This design was run with a modified .lib file in place of the original IHP SG13G2 PDK's. Gate delays, capacitances and power were changed (see the excerpt below), so these are not the results of the original IHP SG13G2. The PDK's .lef, .gds and wire RC files are unchanged.

<file path="config.mk">
export PLATFORM = ihp-sg13g2
export DESIGN_NAME = fetch_unit
export DESIGN_NICKNAME = d
export VERILOG_FILES = /design/src/rtl/fetch_unit.sv
export SDC_FILE = /design/constraint.sdc
export NUM_CORES = 1
export LEC_CHECK = 0
export ABC_AREA = 1
export BUFFER_PORTS_ARGS = -buffer_cell sg13g2_buf_2
export CORE_UTILIZATION = 45
export DETAILED_ROUTE_END_ITERATION = 10
export LIB_FILES = /design/modified/sg13g2_stdcell_typ_1p20V_25C.lib
export PLACE_DENSITY_LB_ADDON = 0.08
export SETUP_SLACK_MARGIN = 0.05
export SLEW_MARGIN = 20
export SYNTH_ARGS = -nofsm -noshare
export SYNTH_HDL_FRONTEND = slang
export SYNTH_SLANG_ARGS = --single-unit
</file>
<file path="constraint.sdc">
create_clock -name clk -period 3.8 [get_ports clk]
set_input_delay 0.76 -clock clk [delete_from_list [all_inputs] [get_ports clk]]
set_output_delay 0.76 -clock clk [all_outputs]
set_load 0.03 [all_outputs]
</file>
<file path="src/rtl/fetch_unit.sv">
// fetch_unit: instruction fetch FSM (clk, rst_f; imem_req/addr/ack/rdata memory port; ir/ir_pc/ir_valid/ir_take issue port; br_taken/br_addr redirect; halt)
module fetch_unit #(
  parameter logic [15:0] RESET_PC = 16'h0000,
  parameter logic [15:0] PC_STEP  = 16'd1
) (
  input  logic        clk,
  input  logic        rst_f,
  output logic        imem_req,
  output logic [15:0] imem_addr,
  input  logic        imem_ack,
  input  logic [31:0] imem_rdata,
  output logic [31:0] ir,
  output logic [15:0] ir_pc,
  output logic        ir_valid,
  input  logic        ir_take,
  input  logic        br_taken,
  input  logic [15:0] br_addr,
  input  logic        halt
);
  typedef enum logic [1:0] {IDLE, FETCH, HOLD, HALT} state_t;
  state_t state, state_n;
  logic [15:0] pc;
  logic load, redirect;
  always_comb begin
    state_n = IDLE;
    case (state)
      IDLE:    state_n = halt ? HALT : FETCH;
      FETCH:   state_n = halt ? HALT : br_taken ? FETCH : imem_ack ? HOLD : FETCH;
      HOLD:    state_n = halt ? HALT : (br_taken || ir_take) ? FETCH : HOLD;
      HALT:    state_n = HALT;
      default: state_n = IDLE;
    endcase
  end
  assign redirect  = state != HALT && !halt && br_taken;
  assign load      = state == FETCH && state_n == HOLD;
  assign imem_req  = state == FETCH;
  assign imem_addr = pc;
  assign ir_valid  = state == HOLD;
  always_ff @(posedge clk) begin
    if (rst_f) begin
      state <= IDLE;
      pc    <= RESET_PC;
      ir    <= 32'h0;
      ir_pc <= 16'h0;
    end else begin
      state <= state_n;
      if (redirect) pc <= br_addr;
      else if (load) pc <= pc + PC_STEP;
      if (load) begin
        ir    <= imem_rdata;
        ir_pc <= pc;
      end
    end
  end
endmodule

</file>
<file path="ihp-sg13g2_excerpts/config.mk">
# Some lines of ihp-sg13g2/config.mk
# A value set with ?= is a default, which the design's own settings replace.
export DONT_USE_CELLS += \
sg13g2_lgcp_1 \
sg13g2_sighold \
sg13g2_slgcp_1 \
sg13g2_dfrbp_2
export CORE_MARGIN ?= 17.5
export PLACE_DENSITY ?= 0.65
export MIN_ROUTING_LAYER    ?= Metal2
export MAX_ROUTING_LAYER    ?= Metal5
</file>
<file path="ihp-sg13g2_excerpts/tech.lef">
# Some lines of ihp-sg13g2/lef/sg13g2_tech.lef
LAYER Metal1
  TYPE ROUTING ;
  DIRECTION HORIZONTAL ;
  PITCH 0.42 ;
  WIDTH 0.16 ;
END Metal1
LAYER Metal2
  TYPE ROUTING ;
  DIRECTION VERTICAL ;
  PITCH 0.48 ;
  WIDTH 0.20 ;
END Metal2
LAYER Metal3
  TYPE ROUTING ;
  DIRECTION HORIZONTAL ;
  PITCH 0.42 ;
  WIDTH 0.20 ;
END Metal3
LAYER Metal4
  TYPE ROUTING ;
  DIRECTION VERTICAL ;
  PITCH 0.48 ;
  WIDTH 0.20 ;
END Metal4
LAYER Metal5
  TYPE ROUTING ;
  DIRECTION HORIZONTAL ;
  PITCH 0.42 ;
  WIDTH 0.20 ;
END Metal5
# Some lines of ihp-sg13g2/lef/sg13g2_stdcell.lef
SITE CoreSite
  CLASS CORE ;
  SIZE 0.48 BY 3.78 ;
END CoreSite
</file>
<file path="ihp-sg13g2_excerpts/setRC.tcl">
# Some lines of ihp-sg13g2/setRC.tcl
# kohm/um and pF/um, for estimates until the routed wires are extracted.
set_layer_rc -layer Metal2 -resistance 2.53519E-03 -capacitance 1.69121E-04
set_layer_rc -layer Metal3 -resistance 1.54329E-03 -capacitance 1.82832E-04
set_layer_rc -layer Metal4 -resistance 6.31424E-04 -capacitance 1.66454E-04
set_layer_rc -layer Metal5 -resistance 6.84051E-04 -capacitance 8.57431E-05
set_wire_rc -signal -resistance 2.07259E-03 -capacitance 1.73072E-04
set_wire_rc -clock -resistance 2.48603E-03 -capacitance 1.44812E-04
</file>
<file path="ihp-sg13g2_excerpts/modified/cells.lib">
/* modified .lib: these are not the original PDK's values */
/* Excerpt of the modified library that the flow read. It holds, for a selection of cell families,
   the type with the most total area after synthesis of run 1. It also covers part of the worst
   setup path after synthesis of run 1. Delay tables are given for some arcs of that path, cut to
   the rows and columns near its slews and loads. Where several tables fit an arc's edges, the
   slowest sets its delay; tables that set no delay on this path are left out. The other tables are
   samples, cut to their first index points. Everything else is left out. */
/* /design/modified/sg13g2_stdcell_typ_1p20V_25C.lib (modified) */
library (sg13g2_stdcell_typ_1p20V_25C) {
  delay_model : table_lookup;
  capacitive_load_unit (1,pf);
  leakage_power_unit : "1pW";
  time_unit : "1ns";
  voltage_unit : "1V";
  input_threshold_pct_fall : 50;
  input_threshold_pct_rise : 50;
  nom_voltage : 1.2;
  output_threshold_pct_fall : 50;
  output_threshold_pct_rise : 50;
  slew_lower_threshold_pct_fall : 20;
  slew_lower_threshold_pct_rise : 20;
  slew_upper_threshold_pct_fall : 80;
  slew_upper_threshold_pct_rise : 80;
  power_lut_template (POWER_7x7ds1) {
    variable_1 : input_transition_time;
    variable_2 : total_output_net_capacitance;
  }
  lu_table_template (TIMING_DELAY_7x7ds1) {
    variable_1 : input_net_transition;
    variable_2 : total_output_net_capacitance;
  }
  power_lut_template (passive_POWER_7x1ds1) {
    variable_1 : input_transition_time;
  }
  cell (sg13g2_a21oi_1) {
    area : 9.072;
    cell_leakage_power : 67.5414;
    pin (Y) {
      direction : "output";
      function : "!((A1*A2)+B1)";
      internal_power () {
        related_pin : "B1";
        rise_power (POWER_7x7ds1) {
          index_1 ("0.0186, 0.0966, 0.174");
          index_2 ("0.001, 0.0234");
          values ( \
            "0.00108034, 0.00129589", \
            "0.00105171, 0.001176", \
            "0.00112589, 0.00113913" \
          );
        }
      }
    }
    pin (A1) {
      direction : "input";
      capacitance : 0.00274267;
      rise_capacitance : 0.00271719;
      fall_capacitance : 0.00276815;
    }
    pin (A2) {
      direction : "input";
      capacitance : 0.00277504;
      rise_capacitance : 0.0028172;
      fall_capacitance : 0.00273288;
    }
    pin (B1) {
      direction : "input";
      capacitance : 0.00261924;
      rise_capacitance : 0.00268341;
      fall_capacitance : 0.00255509;
    }
  }
  cell (sg13g2_a22oi_1) {
    area : 10.8486;
    pin (Y) {
      direction : "output";
      function : "!((A1*A2)+(B1*B2))";
      timing () {
        related_pin : "B1";
        timing_sense : negative_unate;
        timing_type : combinational;
        when : "(A1 * !A2)";
        cell_rise (TIMING_DELAY_7x7ds1) {
          index_1 ("0.0966, 0.174, 0.3294");
          index_2 ("0.001, 0.0234, 0.039");
          values ( \
            "0.100733, 0.259011, 0.363063", \
            "0.124721, 0.298579, 0.403471", \
            "0.15801, 0.36928, 0.482896" \
          );
        }
      }
    }
    pin (A1) {
      direction : "input";
      capacitance : 0.00282429;
      rise_capacitance : 0.00280332;
      fall_capacitance : 0.00284525;
    }
    pin (A2) {
      direction : "input";
      capacitance : 0.00281708;
      rise_capacitance : 0.00286382;
      fall_capacitance : 0.00277034;
    }
    pin (B1) {
      direction : "input";
      capacitance : 0.00276446;
      rise_capacitance : 0.0028893;
      fall_capacitance : 0.00263964;
    }
    pin (B2) {
      direction : "input";
      capacitance : 0.002744;
      rise_capacitance : 0.0028017;
      fall_capacitance : 0.00268632;
    }
  }
  cell (sg13g2_buf_1) {
    area : 7.2576;
    cell_leakage_power : 65.087;
    pin (X) {
      direction : "output";
      function : "A";
      timing () {
        related_pin : "A";
        timing_sense : positive_unate;
        timing_type : combinational;
        cell_rise (TIMING_DELAY_7x7ds1) {
          index_1 ("0.0186, 0.0966");
          index_2 ("0.001, 0.0234, 0.039");
          values ( \
            "0.0501979, 0.116468, 0.16048", \
            "0.083804, 0.15072, 0.194804" \
          );
        }
      }
    }
    pin (A) {
      direction : "input";
      capacitance : 0.00215022;
      rise_capacitance : 0.00217809;
      fall_capacitance : 0.00212235;
    }
  }
  cell (sg13g2_dfrbpq_1) {
    area : 48.9888;
    cell_leakage_power : 423.728;
    pin (Q) {
      direction : "output";
      function : "IQ";
      timing () {
        related_pin : "CLK";
        timing_sense : non_unate;
        timing_type : rising_edge;
        cell_rise (TIMING_DELAY_7x7ds1) {
          index_1 ("0.0186, 0.0966");
          index_2 ("0.039, 0.0648");
          values ( \
            "0.365523, 0.464704", \
            "0.418325, 0.517011" \
          );
        }
      }
    }
    pin (CLK) {
      direction : "input";
      capacitance : 0.00249271;
      rise_capacitance : 0.00267242;
      fall_capacitance : 0.00228306;
      internal_power () {
        rise_power (passive_POWER_7x1ds1) {
          index_1 ("0.0186, 0.0966");
          values ( \
            "0.00762229, 0.00735574" \
          );
        }
      }
    }
    pin (D) {
      direction : "input";
      capacitance : 0.00127766;
      rise_capacitance : 0.00126858;
      fall_capacitance : 0.00128675;
    }
    pin (RESET_B) {
      direction : "input";
      capacitance : 0.00457799;
      rise_capacitance : 0.00458693;
      fall_capacitance : 0.00457054;
    }
    ff (IQ,IQN) {
      clear : "RESET_B'";
      clocked_on : "CLK";
      next_state : "D";
    }
  }
  cell (sg13g2_inv_1) {
    area : 5.4432;
    cell_leakage_power : 50.4026;
    pin (Y) {
      direction : "output";
      function : "!(A)";
      timing () {
        related_pin : "A";
        timing_sense : negative_unate;
        timing_type : combinational;
        cell_rise (TIMING_DELAY_7x7ds1) {
          index_1 ("0.0186, 0.0966");
          index_2 ("0.001, 0.0234");
          values ( \
            "0.0217986, 0.0899907", \
            "0.0422234, 0.135022" \
          );
        }
      }
    }
    pin (A) {
      direction : "input";
      capacitance : 0.00235131;
      rise_capacitance : 0.00239374;
      fall_capacitance : 0.00230888;
    }
  }
  cell (sg13g2_nand2_1) {
    area : 7.2576;
    cell_leakage_power : 43.0602;
    pin (Y) {
      direction : "output";
      function : "!(A*B)";
    }
    pin (A) {
      direction : "input";
      capacitance : 0.00308795;
      rise_capacitance : 0.00313257;
      fall_capacitance : 0.00304332;
    }
    pin (B) {
      direction : "input";
      capacitance : 0.00318659;
      rise_capacitance : 0.00331275;
      fall_capacitance : 0.00306041;
    }
  }
  cell (sg13g2_nand4_1) {
    area : 10.8864;
    pin (Y) {
      direction : "output";
      function : "!(A*B*C*D)";
      timing () {
        related_pin : "A";
        timing_sense : negative_unate;
        timing_type : combinational;
        cell_fall (TIMING_DELAY_7x7ds1) {
          index_1 ("0.0966, 0.174, 0.3294, 0.6408");
          index_2 ("0.001, 0.0234");
          values ( \
            "0.113266, 0.366521", \
            "0.138316, 0.411733", \
            "0.174168, 0.493441", \
            "0.226696, 0.623378" \
          );
        }
      }
    }
    pin (A) {
      direction : "input";
      capacitance : 0.003072;
      rise_capacitance : 0.00310564;
      fall_capacitance : 0.00303835;
    }
    pin (B) {
      direction : "input";
      capacitance : 0.00322106;
      rise_capacitance : 0.00332447;
      fall_capacitance : 0.00311765;
    }
    pin (C) {
      direction : "input";
      capacitance : 0.0032411;
      rise_capacitance : 0.00335811;
      fall_capacitance : 0.0031241;
    }
    pin (D) {
      direction : "input";
      capacitance : 0.00320929;
      rise_capacitance : 0.00333976;
      fall_capacitance : 0.00307884;
    }
  }
  cell (sg13g2_nor2_1) {
    area : 7.2576;
    cell_leakage_power : 53.071;
    pin (Y) {
      direction : "output";
      function : "!(A+B)";
      timing () {
        related_pin : "B";
        timing_sense : negative_unate;
        timing_type : combinational;
        cell_fall (TIMING_DELAY_7x7ds1) {
          index_1 ("0.0186, 0.0966, 0.174");
          index_2 ("0.001, 0.0234, 0.039");
          values ( \
            "0.0283009, 0.0951254, 0.139592", \
            "0.0557235, 0.154517, 0.202776", \
            "0.0703612, 0.198863, 0.255663" \
          );
        }
      }
    }
    pin (A) {
      direction : "input";
      capacitance : 0.00285824;
      rise_capacitance : 0.00283145;
      fall_capacitance : 0.00288503;
    }
    pin (B) {
      direction : "input";
      capacitance : 0.00274392;
      rise_capacitance : 0.0028132;
      fall_capacitance : 0.00267462;
    }
  }
  cell (sg13g2_nor3_2) {
    area : 16.3296;
    pin (Y) {
      direction : "output";
      function : "!(A+B+C)";
      timing () {
        related_pin : "C";
        timing_sense : negative_unate;
        timing_type : combinational;
        cell_rise (TIMING_DELAY_7x7ds1) {
          index_1 ("0.0186, 0.0966, 0.174, 0.3294");
          index_2 ("0.001, 0.0468");
          values ( \
            "0.0597243, 0.327049", \
            "0.0896903, 0.364862", \
            "0.108091, 0.404348", \
            "0.133371, 0.480922" \
          );
        }
      }
    }
    pin (A) {
      direction : "input";
      capacitance : 0.00541411;
      rise_capacitance : 0.00535228;
      fall_capacitance : 0.00547594;
    }
    pin (B) {
      direction : "input";
      capacitance : 0.00540669;
      rise_capacitance : 0.00540514;
      fall_capacitance : 0.00540823;
    }
    pin (C) {
      direction : "input";
      capacitance : 0.00523754;
      rise_capacitance : 0.00539856;
      fall_capacitance : 0.00507651;
    }
  }
  cell (sg13g2_o21ai_1) {
    area : 9.072;
    cell_leakage_power : 125.374;
    pin (Y) {
      direction : "output";
      function : "!((A1+A2)*B1)";
      timing () {
        related_pin : "A1";
        timing_sense : negative_unate;
        timing_type : combinational;
        cell_rise (TIMING_DELAY_7x7ds1) {
          index_1 ("0.0186, 0.0966");
          index_2 ("0.001, 0.0234");
          values ( \
            "0.0748625, 0.250462", \
            "0.10679, 0.286756" \
          );
        }
      }
      internal_power () {
        related_pin : "B1";
        rise_power (POWER_7x7ds1) {
          index_1 ("0.0186, 0.0966, 0.174");
          index_2 ("0.001, 0.0234");
          values ( \
            "0.00103568, 0.00134975", \
            "0.000941892, 0.00120541", \
            "0.00103257, 0.00111695" \
          );
        }
      }
    }
    pin (A1) {
      direction : "input";
      capacitance : 0.00296696;
      rise_capacitance : 0.00304848;
      fall_capacitance : 0.00288545;
    }
    pin (A2) {
      direction : "input";
      capacitance : 0.00293973;
      rise_capacitance : 0.00310424;
      fall_capacitance : 0.00277522;
    }
    pin (B1) {
      direction : "input";
      capacitance : 0.00282447;
      rise_capacitance : 0.00290367;
      fall_capacitance : 0.00274528;
    }
  }
  cell (sg13g2_tiehi) {
    area : 7.2576;
    cell_leakage_power : 63.8727;
    pin (L_HI) {
      direction : "output";
      function : "1";
    }
  }
  cell (sg13g2_xnor2_1) {
    area : 14.5152;
    cell_leakage_power : 144.128;
    pin (Y) {
      direction : "output";
      function : "!(A^B)";
      timing () {
        related_pin : "A";
        timing_sense : non_unate;
        timing_type : combinational;
        cell_rise (TIMING_DELAY_7x7ds1) {
          index_1 ("0.0186, 0.0966");
          index_2 ("0.001, 0.0234");
          values ( \
            "0.0870338, 0.298264", \
            "0.1311, 0.349733" \
          );
        }
      }
    }
    pin (A) {
      direction : "input";
      capacitance : 0.004385;
      rise_capacitance : 0.00441088;
      fall_capacitance : 0.00435911;
    }
    pin (B) {
      direction : "input";
      capacitance : 0.00396888;
      rise_capacitance : 0.0039855;
      fall_capacitance : 0.00395227;
    }
  }
}
</file>
# results with the modified .lib
; After elaboration in Yosys (flattened, before gate mapping)
; Index checks and enable logic that the tools add are counted.
[classes]
n_addsub = 1
n_mul = 0
div = 0
magnitude_cmp = 0
eq_ne = 5
shift = 0
muxes = 9
bitwise = 0
n_reduce_logical = 7
[op_table]
columns = op, n
row1 = 16-bit two-way mux, 2
row2 = 16-bit by 1-bit adder with 16-bit output (second input constant), 1
row3 = 2-bit two-way mux, 6
row4 = 2-bit case mux with 4 select lines, 1
row5 = 2-bit == test (second input constant), 3
row6 = 1-bit logical AND, 3
row7 = 2-bit by 1-bit == test with 1-bit output (second input constant), 1
row8 = 2-bit zero test, 1
row9 = 2-bit inequality test (second input constant), 1
row10 = 2-bit nonzero test, 1
row11 = 1-bit zero test, 1
row12 = 1-bit logical OR, 1
[word_totals]
ff_bits = 66
latch_bits = 0
ram_bits = 0
mem_bits_ro = 0
output_inout_bits = 66
wordCells = 26
n_memories = 0

; Logic depth before layout (Yosys ltp)
; Gate-level depths: netlist of run 1.
[logic_depth]
word_depth = 8
depth_mapped = 11
ltp_nobuf = 11

; Worst setup path after synthesis of run 1
; OpenSTA, ideal clock, no wires.
[synth_timing]
kind = register -> register
start = register pc[1] (netlist: imem_addr[1])
end = register pc[14] (netlist: imem_addr[14])
setup_ns = 0.170
t_arrival_ns = 2.031
required_time_ns = 3.630
slack_ns = 1.599
stages_incl_launch_ff = 10
path_cell_list = dfrbpq_1 -> nand2_2 -> nor3_2 -> nand4_1 -> nor3_2 -> nand4_1 -> nor3_2 -> nand3_1 -> a22oi_1 -> nor2_1
[synth_between]
elab_chain_len = 3
[synth_lines]
columns = item, line_no
row1 = start: declaration, 22  ; logic [15:0] pc;
row2 = start signal: assignment, 47  ; if (redirect) pc <= br_addr;
row3 = start signal: assignment, 48  ; else if (load) pc <= pc + PC_STEP;
row4 = 16-bit by 1-bit adder with 16-bit output, 48
row5 = 16-bit two-way mux, 48
row6 = 16-bit two-way mux, 47
; No other way between the ends. The select of a mux whose other input is x is not followed.
; A chain may end at the register's enable or synchronous reset.

; Worst setup path in the final report of run 1
; Same ends and word-level chain as after synthesis.

; Use of the excerpt's cells after synthesis of run 1
[synth_cell_usage]
columns = cell, n, area_um2
row1 = dfrbpq_1, 66, 3233.3
row2 = a21oi_1, 67, 607.8
row3 = o21ai_1, 59, 535.2
row4 = inv_1, 56, 304.8
row5 = buf_1, 18, 130.6
row6 = nor2_1, 15, 108.9
row7 = a22oi_1, 9, 97.6
row8 = nand2_1, 13, 94.3
row9 = xnor2_1, 5, 72.6
row10 = nor3_2, 3, 49.0
row11 = nand4_1, 3, 32.7
row12 = tiehi, 1, 7.3
row13 = types not in the excerpt (9), 15, 157.9
row14 = total, 330, 5432.0

; Slew, load and delay along the worst setup path after synthesis of run 1
; OpenSTA, ideal clock, no wires.
[synth_path_start]
kind = register -> register
launch_clk_at_ns = 0.0000
[synth_arcs]
columns = cell, pins, edges, input_slew_ns, load_cap_pF, arc_delay_ns
row1 = dfrbpq_1, CLK to Q, rise to rise, 0.0000, 0.0440, 0.3720
row2 = nand2_2, B to Y, rise to fall, 0.2559, 0.0118, 0.1561
row3 = nor3_2, C to Y, fall to rise, 0.1138, 0.0130, 0.1674
row4 = nand4_1, A to Y, rise to fall, 0.1660, 0.0134, 0.2857
row5 = nor3_2, C to Y, fall to rise, 0.2741, 0.0122, 0.2049
row6 = nand4_1, A to Y, rise to fall, 0.1882, 0.0136, 0.2975
row7 = nor3_2, C to Y, fall to rise, 0.2734, 0.0118, 0.2015
row8 = nand3_1, A to Y, rise to fall, 0.1848, 0.0054, 0.1639
row9 = a22oi_1, B1 to Y, fall to rise, 0.1350, 0.0028, 0.1261
row10 = nor2_1, B to Y, rise to fall, 0.0938, 0.0013, 0.0560
[synth_capture]
t_arrival_ns = 2.0310
required_time_ns = 3.6303
slack_ns = 1.5993

# results with the modified .lib
==> results of run 1 <==
==> placed cells by master, fill, tap and decap left out, types with 9 or more instances in the layout <==
cell      synthesis  routed
tiehi             1      66
inv_1            56      56
nand2_1          13      13
dfrbpq_1         66      66
a21oi_1          67      67
o21ai_1          59      59
nor2_1           15      15
buf_8             0      16
buf_1            18      29
a22oi_1           9       9
buf_2             1     133
==> state kept, by name, indices dropped and copies added (netlist names) <==
register / cells
imem_addr: 16
state: 2
ir: 32
ir_pc: 16
==> area by class of cell <==
class                           count  area (µm²)
Tie cell                           66         479
Sequential cell                    66        3230
Timing Repair Buffer              148        1290
Inverter                           56         305
Fill cell                         591        4010
Clock buffer                       31         519
Multi-Input combinational cell    188        1750
==> power by group through the flow <==
| stage | Combinational [mW] | Clock, mW | Sequential (mW) |
|---|---|---|---|
| floorplan | 0.0450 | 0 | 0.724 |
| global placement | 0.119 | 0 | 0.697 |
| detailed placement | 0.120 | 0 | 0.698 |
| CTS | 0.121 | 0.418 | 0.692 |
| global route | 0.136 | 0.452 | 0.694 |
| finish | 0.120 | 0.405 | 0.692 |
==> synth_stat cells <==
| cell | instances | area (µm²) |
|---|---|---|
| buf_1 | 18 | 131 |
| nand3_1 | 4 | 36.3 |
| dfrbpq_1 | 66 | 3230 |
| nand2b_1 | 1 | 9.07 |
| xnor2_1 | 5 | 72.6 |
| nand2_1 | 13 | 94.3 |
| tiehi | 1 | 7.26 |
| nor2b_1 | 3 | 27.2 |
| nor3_1 | 1 | 9.07 |
| xor2_1 | 2 | 29.0 |
| o21ai_1 | 59 | 535 |
| nand2_2 | 1 | 10.9 |
| a21oi_1 | 67 | 608 |
| a221oi_1 | 1 | 14.5 |
| nand4_1 | 3 | 32.7 |
| nor3_2 | 3 | 49.0 |
| inv_1 | 56 | 305 |
| buf_2 | 1 | 9.07 |
| a21o_1 | 1 | 12.7 |
| nor2_1 | 15 | 109 |
| a22oi_1 | 9 | 97.6 |
==> worst max-delay path by stage <==
stage | startpoint | endpoint | slack, ns | depth (start not counted)
final | imem_addr[1]$_SDFFE_PP0P_ | imem_addr[14]$_SDFFE_PP0P_ | 1.40 | 9
after global placement | halt | ir[16]$_SDFFE_PP0P_ | 1.37 | 12
after global routing | imem_addr[1]$_SDFFE_PP0P_ | imem_addr[15]$_SDFFE_PP0P_ | 1.03 | 9
after CTS | imem_addr[1]$_SDFFE_PP0P_ | imem_addr[14]$_SDFFE_PP0P_ | 1.39 | 9
after floorplan | imem_addr[1]$_SDFFE_PP0P_ | imem_addr[14]$_SDFFE_PP0P_ | 1.60 | 9
after detailed placement | halt | ir[16]$_SDFFE_PP0P_ | 1.32 | 12
==> routing by layer <==
| layer | share of wire [%] | GRT usage (%) | vias to the layer above |
|---|---|---|---|
| Metal5 | 0 | 0 | - |
| Metal4 | 0.79 | 0 | 0 |
| Metal3 | 46 | 12.8 | 17 |
| Metal2 | 53 | 19.3 | 1172 |
| Metal1 | - | - | 1529 |
==> stage by stage <==
step | instances | setup WS, ns
detailed placement | 524 | 1.32
CTS | 555 | 1.39
floorplan | 395 | 1.60
finish | 555 | 1.40
global placement | 524 | 1.37
global route | 555 | 1.03
==> worst max-delay path: cells and delay by family, from the launching register on <==
kind	cells	cell delay (ns)
AND/OR/NAND/NOR	8	1.81
flip-flops	1	0.30
AO/OA/AOI/OAI	1	0.14
==> logic make-up after synthesis <==
kind of cell	after synthesis	share of synthesized area, %
other	1	0.134
XOR/XNOR	7	1.87
AND/OR/NAND/NOR	44	6.95
buffers and inverters	75	8.18
flip-flops	66	59.5
AO/OA/AOI/OAI	137	23.3
==> results by group, run 1 <==
Outcome
  • Status: complete, but fails checks
  • Failing checks: max-fanout violations

Routing
  • Routed len/inst: 21.2 µm
  • DRT antenna net count: 0
  • DRT iter0 DRCs: 108
  • Routed vias/inst: 4.90
  • DRT Pass-1 Iters: 4
  • DRT Wirelength: 11.8 mm
  • Metal4 WL: 93 µm
  • Metal2 wire length: 6.27 mm
  • Metal3 Routed Length: 5.43 mm
  • Vias: 2718
  • DRC: 0

Cells and area
  • Area Growth Syn to Fin: 39.4%
  • Design area: 0.00757 mm²
  • Nets: 597
  • Layout cell share with drive strength beyond 1: 27.7%
  • Util after Layout: 65.4%
  • Inserted Diodes: 0

Floorplanning
  • Die width: 145 µm
  • Row count: 28
  • Tap cells: 0
  • I/O pins: 120
  • Initial Util: 46.9%
  • Core area: 0.0116 mm²
  • Die area: 0.0210 mm²
  • Die Ht: 145 µm

STA
  • Crit path time final: 2.40 ns
  • Period utilisation layout: 63.2%
  • RSZ-0062 raised after global routing: no
  • Clk_skew: 0.00320 ns
  • Slew margin rel.: 81.3%
  • Count of final setup violators: 0
  • Endpoints failing hold: 0
  • Setup TNS: 0 ns
  • Final Slew Violations: 0
  • Post-Route Hold Slack: 0.372 ns
  • Worst-Margin Slew: 0.470 ns
  • Pins over their fanout limit: 1
  • Fmax: 416 MHz

Job
  • Max-Cap Viols: 0

Worst hold path
  • Hold EP: ir[1]$_SDFFE_PP0P_
  • Hold path cells: 2
  • Beginning of the worst hold path: ir[1]$_SDFFE_PP0P_
  • Hold WC Path Type: flip-flop to flip-flop

Synthesis
  • Syn. warnings: 1
  • Post-synthesis register bit count: 66
  • Post-Synthesis Cells: 330
  • Post-Syn Area per Cell: 16.5 µm²
  • Mapped cell area: 0.00543 mm²
  • Count of cell types in the netlist: 21
  • Sequential area share after synthesis: 59.5%

CTS
  • Hold Buf Count CTS: 0
  • Number of buffers created by CTS: 17
  • CTS root buf: buf_4
  • Max clock buf depth: 2
  • Clock Latency Late Sink: 0.33 ns
  • Reg clk slew, reported paths: 0.03 ns
  • H-tree depth: 4
  • CTS tree: built
  • Post-CTS setup buffer count: 0
  • Clk sink count: 66
  • Post-CTS resize count: 0

Place
  • GPL Wtd Cong: 0.539
  • Port Buffers: 119
  • Placement Cell Area: 0.00705 mm²
  • DP HPWL: 9.50 mm

Critical path
  • Worst R2R Path Depth: 9
  • R2R setup slack: 1.40 ns
  • Most used cell, CP: nor3_2
  • FF-to-FF End: imem_addr[14]$_SDFFE_PP0P_
  • WP data arrival: 2.56 ns
  • Crit-path max FO: 4
  • WP data required: 3.96 ns
  • Biggest cell delay along the critical path: 0.35 ns
  • CP startpoint kind: flip-flop
  • Critical path cell sequence: nand2_2 > nor3_2 > nand4_1 > nor3_2 > nand4_1 > nor3_2 > nand3_1 > a22oi_1 > nor2_1
  • Worst reg2reg path startpoint: imem_addr[1]$_SDFFE_PP0P_
  • Cell at the slowest stage of the critical path: nand4_1
  • Crit. End Element: flip-flop
  • Critical path class: flip-flop to flip-flop

Pwr
  • Sw Share: 24.0%
  • Clock power frac: 33.3%
  • P_int: 925 µW
  • Pwr Density: 161 mW/mm²
  • NetSw: 292 µW
  • Design Power: 1.22 mW
  • Combinational group share of total power: 9.9%
  • VDD IR max: 0.00224 V
  • Leakage: 287 nW
  • Sequential share of power: 56.8%

Global route
  • GRT overflow: 0
  • Initial antenna violation count: 0
  • Gr usage total: 7.83%
  • Number of global-route vias before repair: 2876
  • Largest net degree at the start of global routing: 17
  • Global-route wire length before repair: 18.5 mm
(Power assumes the default switching activity.)
==> run 2: changes to the inputs <==
==> constraint.sdc (replaced) <==
create_clock -name clk -period 2.5 [get_ports clk]
set_input_delay 0.5 -clock clk [delete_from_list [all_inputs] [get_ports clk]]
set_output_delay 0.5 -clock clk [all_outputs]
set_load 0.03 [all_outputs]
# results with the modified .lib
==> run 2 against run 1 <==
The flow still finishes with violations (max-fanout violations). Non-clock buffer count up 3. Global-route usage up 0.15 points. Routed wire length up 1.2%. Maximum frequency up 10%. Sequential share of layout area down 0.13 points. Die area unchanged.
==> results by group, run 2 (same netlist as run 1, synthesis figures left out) <==
Critical path
  • Worst reg2reg path startpoint: imem_addr[1]$_SDFFE_PP0P_
  • Worst R2R Path Depth: 9 (unchanged)
  • Critical path class: flip-flop to flip-flop
  • FF-to-FF End: imem_addr[15]$_SDFFE_PP0P_
  • WP data arrival: 2.34 ns (-0.22 ns)
  • WP data required: 2.66 ns (-1.30 ns)
  • CP startpoint kind: flip-flop
  • Crit-path max FO: 4 (unchanged)
  • R2R setup slack: 0.32 ns (-1.07 ns)
  • Crit. End Element: flip-flop

Pwr
  • Leakage: 274 nW (-4.5%)
  • Design Power: 1.86 mW (+53%)
  • VDD IR max: 0.00269 V (+20%)
  • Pwr Density: 245 mW/mm² (+52%)

STA
  • Slew margin rel.: 80.8% (-0.50 points)
  • Setup TNS: 0 ns (unchanged)
  • Endpoints failing hold: 0 (unchanged)
  • Setup ws final: 0.323 ns (-1.07 ns)
  • Clk_skew: 0.00451 ns (+0.00131 ns)
  • Crit path time final: 2.18 ns (-0.226 ns)
  • Post-Route Hold Slack: 0.371 ns (-0.00101 ns)
  • Worst-Margin Slew: 0.482 ns (+0.0125 ns)
  • Period utilisation layout: 87.1% (+24 points)
  • Pins over their fanout limit: 1 (unchanged)
  • RSZ-0062 raised after global routing: no
  • Fmax: 459 MHz (+10%)
  • Final Slew Violations: 0 (unchanged)
  • Count of final setup violators: 0 (unchanged)

Routing
  • Vias: 2754 (+1.3%)
  • DRT antenna net count: 0 (unchanged)
  • DRC: 0 (unchanged)
  • DRT iter0 DRCs: 114 (+5.6%)
  • DRT Pass-1 Iters: 4 (unchanged)
  • DRT Wirelength: 11.9 mm (+1.2%)
  • Routed len/inst: 21.4 µm (+0.63%)
  • Routed vias/inst: 4.94 (+0.78%)

Global route
  • Largest net degree at the start of global routing: 17 (unchanged)
  • Number of global-route vias before repair: 2927 (+1.8%)
  • GRT overflow: 0 (unchanged)
  • Gr usage total: 7.98% (+0.15 points)
  • Initial antenna violation count: 0 (unchanged)
  • Global-route wire length before repair: 18.6 mm (+0.63%)

CTS
  • Clk sink count: 66 (unchanged)
  • Reg clk slew, reported paths: 0.03 ns (about the same)
  • Max clock buf depth: 2 (unchanged)
  • Post-CTS setup buffer count: 0 (unchanged)
  • Post-CTS resize count: 0 (unchanged)
  • Hold Buf Count CTS: 0 (unchanged)
  • H-tree depth: 4 (unchanged)
  • Clock Latency Late Sink: 0.33 ns (about the same)
  • Number of buffers created by CTS: 17 (unchanged)
  • CTS root buf: buf_4
  • CTS tree: built

Cells and area
  • Max FFs per register: 32 (unchanged)
  • Inserted Diodes: 0 (unchanged)
  • Fin cells: 558 (+0.54%)
  • Most common cell after layout, fill and taps aside: buf_2
  • Nets: 600 (+0.50%)
  • Layout cell share with drive strength beyond 1: 27.8% (+0.030 points)
  • Area Growth Syn to Fin: 39.8%
  • Largest Register: ir
  • Commonest non-fill, non-tap cells in the layout: buf_2 (134), a21oi_1 (67), dfrbpq_1 (66), tiehi (66), o21ai_1 (59)

Floorplanning
  • Die width: 145 µm (unchanged)
  • Row count: 28 (unchanged)
  • Die Ht: 145 µm (unchanged)
  • Die area: 0.0210 mm² (unchanged)
  • Tap cells: 0 (unchanged)
  • I/O pins: 120 (unchanged)
  • Core area: 0.0116 mm² (unchanged)
  • Initial Util: 46.9% (unchanged)

Worst hold path
  • Hold WC Path Type: input port to flip-flop
  • Hold EP: imem_addr[4]$_SDFFE_PP0P_
  • Hold path cells: 2 (unchanged)
  • Beginning of the worst hold path: rst_f

Place
  • Worst slack, placed: 0.279 ns (-1.04 ns)
  • GPL Wtd Cong: 0.537 (-0.41%)
  • DP HPWL: 9.58 mm (+0.85%)
  • Port Buffers: 119 (unchanged)
  • Inst Count DP: 527 (+0.57%)

Outcome
  • Failing checks: max-fanout violations
  • Status: complete, but fails checks

Job
  • Max-Cap Viols: 0 (unchanged)
[run 2: cell count changes in the layout (fill, tap and decap cells not counted)]
| cell | previous run | this run |
|---|---|---|
| buf_2 | 133 | 134 |
| buf_1 | 29 | 31 |
[run 2: worst max-delay path by stage]
stage / startpoint / endpoint / slack [ns] / cells after the start
floorplan: imem_addr[1]$_SDFFE_PP0P_ / imem_addr[14]$_SDFFE_PP0P_ / 0.30 / 9
global placement: halt / imem_addr[10]$_SDFFE_PP0P_ / 0.38 / 10
detailed placement: halt / imem_addr[6]$_SDFFE_PP0P_ / 0.28 / 10
CTS: imem_addr[1]$_SDFFE_PP0P_ / imem_addr[14]$_SDFFE_PP0P_ / 0.34 / 9
global route: imem_addr[1]$_SDFFE_PP0P_ / imem_addr[14]$_SDFFE_PP0P_ / 0.11 / 9
finish: imem_addr[1]$_SDFFE_PP0P_ / imem_addr[15]$_SDFFE_PP0P_ / 0.32 / 9
[run 2: cell type report]
| type | count | area (µm²) |
|---|---|---|
| Multi-Input combinational cell | 188 | 1750 |
| Fill cell | 642 | 3990 |
| Timing Repair Buffer | 151 | 1310 |
| Clock buffer | 31 | 519 |
| Sequential cell | 66 | 3230 |
| Inverter | 56 | 305 |
| Tie cell | 66 | 479 |
[run 2: where the power goes]
group	internal [mW]	switching (mW)
logic	0.0466	0.137
clock network	0.329	0.295
registers	1.03	0.0203
total	1.41	0.452
[run 2: worst max-delay path: stages (launching register included)]
cell	delay [ns]
dfrbpq_1	0.31
nand2_2	0.14
nor3_2	0.20
nand4_1	0.24
nor3_2	0.23
nand4_1	0.26
nor3_2	0.23
nand3_1	0.21
a21oi_1	0.12
a21oi_1	0.08
[run 2: per-layer routing]
layer / vias to the layer above / routed length, µm / global-route usage (%)
Metal1: 1538 / - / -
Metal2: 1175 / 6310 / 19.6
Metal3: 37 / 5460 / 13.1
Metal4: 4 / 156 / 0
Metal5: - / 3 / 0
[run 2: per-stage QoR]
stage	instance area (µm²)	utilization, %
after detailed placement	7080	61.1
after global placement	7080	61.1
final	7600	65.6
after CTS	7600	65.6
after global routing	7600	65.6
after floorplan	5900	-
==> run 3: changes to the inputs <==
--- a/config.mk
+++ b/config.mk
@@ -11,6 +11,7 @@
 export DETAILED_ROUTE_END_ITERATION = 10
 export LIB_FILES = /design/modified/sg13g2_stdcell_typ_1p20V_25C.lib
 export PLACE_DENSITY_LB_ADDON = 0.08
+export RECOVER_POWER = 25
 export SETUP_SLACK_MARGIN = 0.05
 export SLEW_MARGIN = 20
 export SYNTH_ARGS = -nofsm -noshare
# results with the modified .lib
==> run 3 against run 2 <==
The flow still finishes with violations (max-fanout violations). Combinational power is essentially flat. Hold slack is essentially flat. Worst setup slack gained 0.011 ns. Via count shrank 0.58%. Largest cell class unchanged. Critical path depth is the same. Routed wire length shrank 0.37%. Register-to-register slack is essentially flat. Sequential share of layout area grew 0.32 points. Sequential cell count is the same. Clock power is essentially flat.
==> results by group, run 3 (same netlist as run 1, synthesis figures left out) <==
Outcome
  • Status: complete, but fails checks
  • Failing checks: max-fanout violations

STA
  • RSZ-0062 raised after global routing: no
  • Clk_skew: 0.00460 ns (+0.0000902 ns)
  • Fmax: 462 MHz (+0.53%)
  • Pins over their fanout limit: 1 (unchanged)
  • Worst-Margin Slew: 0.501 ns (+0.0185 ns)
  • Post-Route Hold Slack: 0.370 ns (-0.000408 ns)
  • Endpoints failing hold: 0 (unchanged)
  • Period utilisation layout: 86.6% (-0.46 points)
  • Crit path time final: 2.17 ns (-0.0114 ns)
  • Count of final setup violators: 0 (unchanged)
  • Setup ws final: 0.335 ns (+0.0114 ns)
  • Setup TNS: 0 ns (unchanged)
  • Final Slew Violations: 0 (unchanged)
  • Slew margin rel.: 80.0% (-0.74 points)

CTS
  • H-tree depth: 4 (unchanged)
  • Number of buffers created by CTS: 17 (unchanged)
  • Clock Latency Late Sink: 0.33 ns (about the same)
  • Post-CTS setup buffer count: 0 (unchanged)
  • CTS root buf: buf_4
  • Max clock buf depth: 2 (unchanged)
  • Reg clk slew, reported paths: 0.03 ns (about the same)
  • Post-CTS resize count: 0 (unchanged)
  • CTS tree: built
  • Clk sink count: 66 (unchanged)
  • Hold Buf Count CTS: 0 (unchanged)

Floorplanning
  • I/O pins: 120 (unchanged)
  • Initial Util: 46.9% (unchanged)
  • Core area: 0.0116 mm² (unchanged)
  • Row count: 28 (unchanged)
  • Tap cells: 0 (unchanged)
  • Die Ht: 145 µm (unchanged)
  • Die width: 145 µm (unchanged)
  • Die area: 0.0210 mm² (unchanged)

Cells and area
  • Largest Register: ir
  • Multi-input logic area: 0.00175 mm² (unchanged)
  • Register area: 0.00323 mm² (unchanged)
  • Layout cell share with drive strength beyond 1: 22.2% (-5.6 points)
  • Util after Layout: 65.1% (-0.49 points)
  • Inserted Diodes: 0 (unchanged)
  • Fin cells: 558 (unchanged)
  • Most common cell after layout, fill and taps aside: buf_2
  • FILL cells: 652 (+1.6%)
  • Area Growth Syn to Fin: 38.8%
  • Max FFs per register: 32 (unchanged)
  • Nets: 600 (unchanged)
  • Commonest non-fill, non-tap cells in the layout: buf_2 (103), a21oi_1 (67), dfrbpq_1 (66), tiehi (66), buf_1 (62)
  • Design area: 0.00754 mm² (-0.74%)

Routing
  • DRT antenna net count: 0 (unchanged)
  • DRT iter0 DRCs: 136 (+19%)
  • DRT Pass-1 Iters: 4 (unchanged)
  • DRT Wirelength: 11.9 mm (-0.37%)
  • Metal4 WL: 68 µm (-56%)
  • Metal3 Routed Length: 5.43 mm (-0.66%)
  • Vias: 2738 (-0.58%)
  • DRC: 0 (unchanged)
  • Metal2 wire length: 6.39 mm (+1.3%)
  • Routed vias/inst: 4.91 (-0.58%)
  • Routed len/inst: 21.3 µm (-0.37%)

Global route
  • Number of global-route vias before repair: 2927 (unchanged)
  • Initial antenna violation count: 0 (unchanged)
  • GRT overflow: 0 (unchanged)
  • Global-route wire length before repair: 18.6 mm (unchanged)
  • Largest net degree at the start of global routing: 17 (unchanged)
  • Gr usage total: 7.98% (unchanged)

Place
  • Placement Cell Area: 0.00708 mm² (unchanged)
  • Inst Count DP: 527 (unchanged)
  • DP HPWL: 9.58 mm (unchanged)
  • Worst slack, placed: 0.279 ns (unchanged)
  • GPL Wtd Cong: 0.537 (unchanged)
  • Port Buffers: 119 (unchanged)

Pwr
  • Pwr Density: 246 mW/mm² (+0.59%)
  • VDD IR max: 0.00286 V (+6.2%)
  • Design Power: 1.86 mW (-0.16%)
  • Leakage: 275 nW (+0.37%)

Critical path
  • Critical path class: flip-flop to flip-flop
  • CP startpoint kind: flip-flop
  • Crit. End Element: flip-flop
  • WP data arrival: 2.33 ns (about the same)
  • Crit-path max FO: 4 (unchanged)
  • WP data required: 2.66 ns (about the same)

Worst hold path
  • Hold WC Path Type: flip-flop to flip-flop

Job
  • Max-Cap Viols: 0 (unchanged)
[run 3: power by group]
part	internal (mW)	total, mW	switching, mW
clock	0.329	0.624	0.295
sequential	1.03	1.05	0.0200
combinational	0.0442	0.181	0.137
[run 3: worst max-delay path, stage by stage (launching register included)]
cell,delay [ns]
dfrbpq_1,0.31
nand2_2,0.14
nor3_2,0.20
nand4_1,0.24
nor3_2,0.23
nand4_1,0.26
nor3_2,0.23
nand3_1,0.20
a22oi_1,0.14
nor2_1,0.06
[run 3: final cells by class]
type	count	area share, %
multi-input combinational	188	23.2
timing repair buffer	151	16.7
inverter	56	4.04
sequential	66	42.9
clock buffer	31	6.88
tie	66	6.35
[run 3: path summary, 6_finish.rpt]
path,from,depth (start not counted),slack (ns),endpoint
worst min register to register,ir[1]$_SDFFE_PP0P_,2,0.37,ir[1]$_SDFFE_PP0P_
worst max-delay path,imem_addr[1]$_SDFFE_PP0P_,9,0.33,imem_addr[14]$_SDFFE_PP0P_
worst min-delay path,ir[1]$_SDFFE_PP0P_,2,0.37,ir[1]$_SDFFE_PP0P_
worst max register to register,imem_addr[1]$_SDFFE_PP0P_,9,0.33,imem_addr[14]$_SDFFE_PP0P_
[run 3: metal layers]
layer	share of wire (%)	track usage, %	vias up
Metal5	0	0	-
Metal4	0.57	0	0
Metal3	46	13.1	20
Metal2	54	19.6	1183
Metal1	-	-	1535
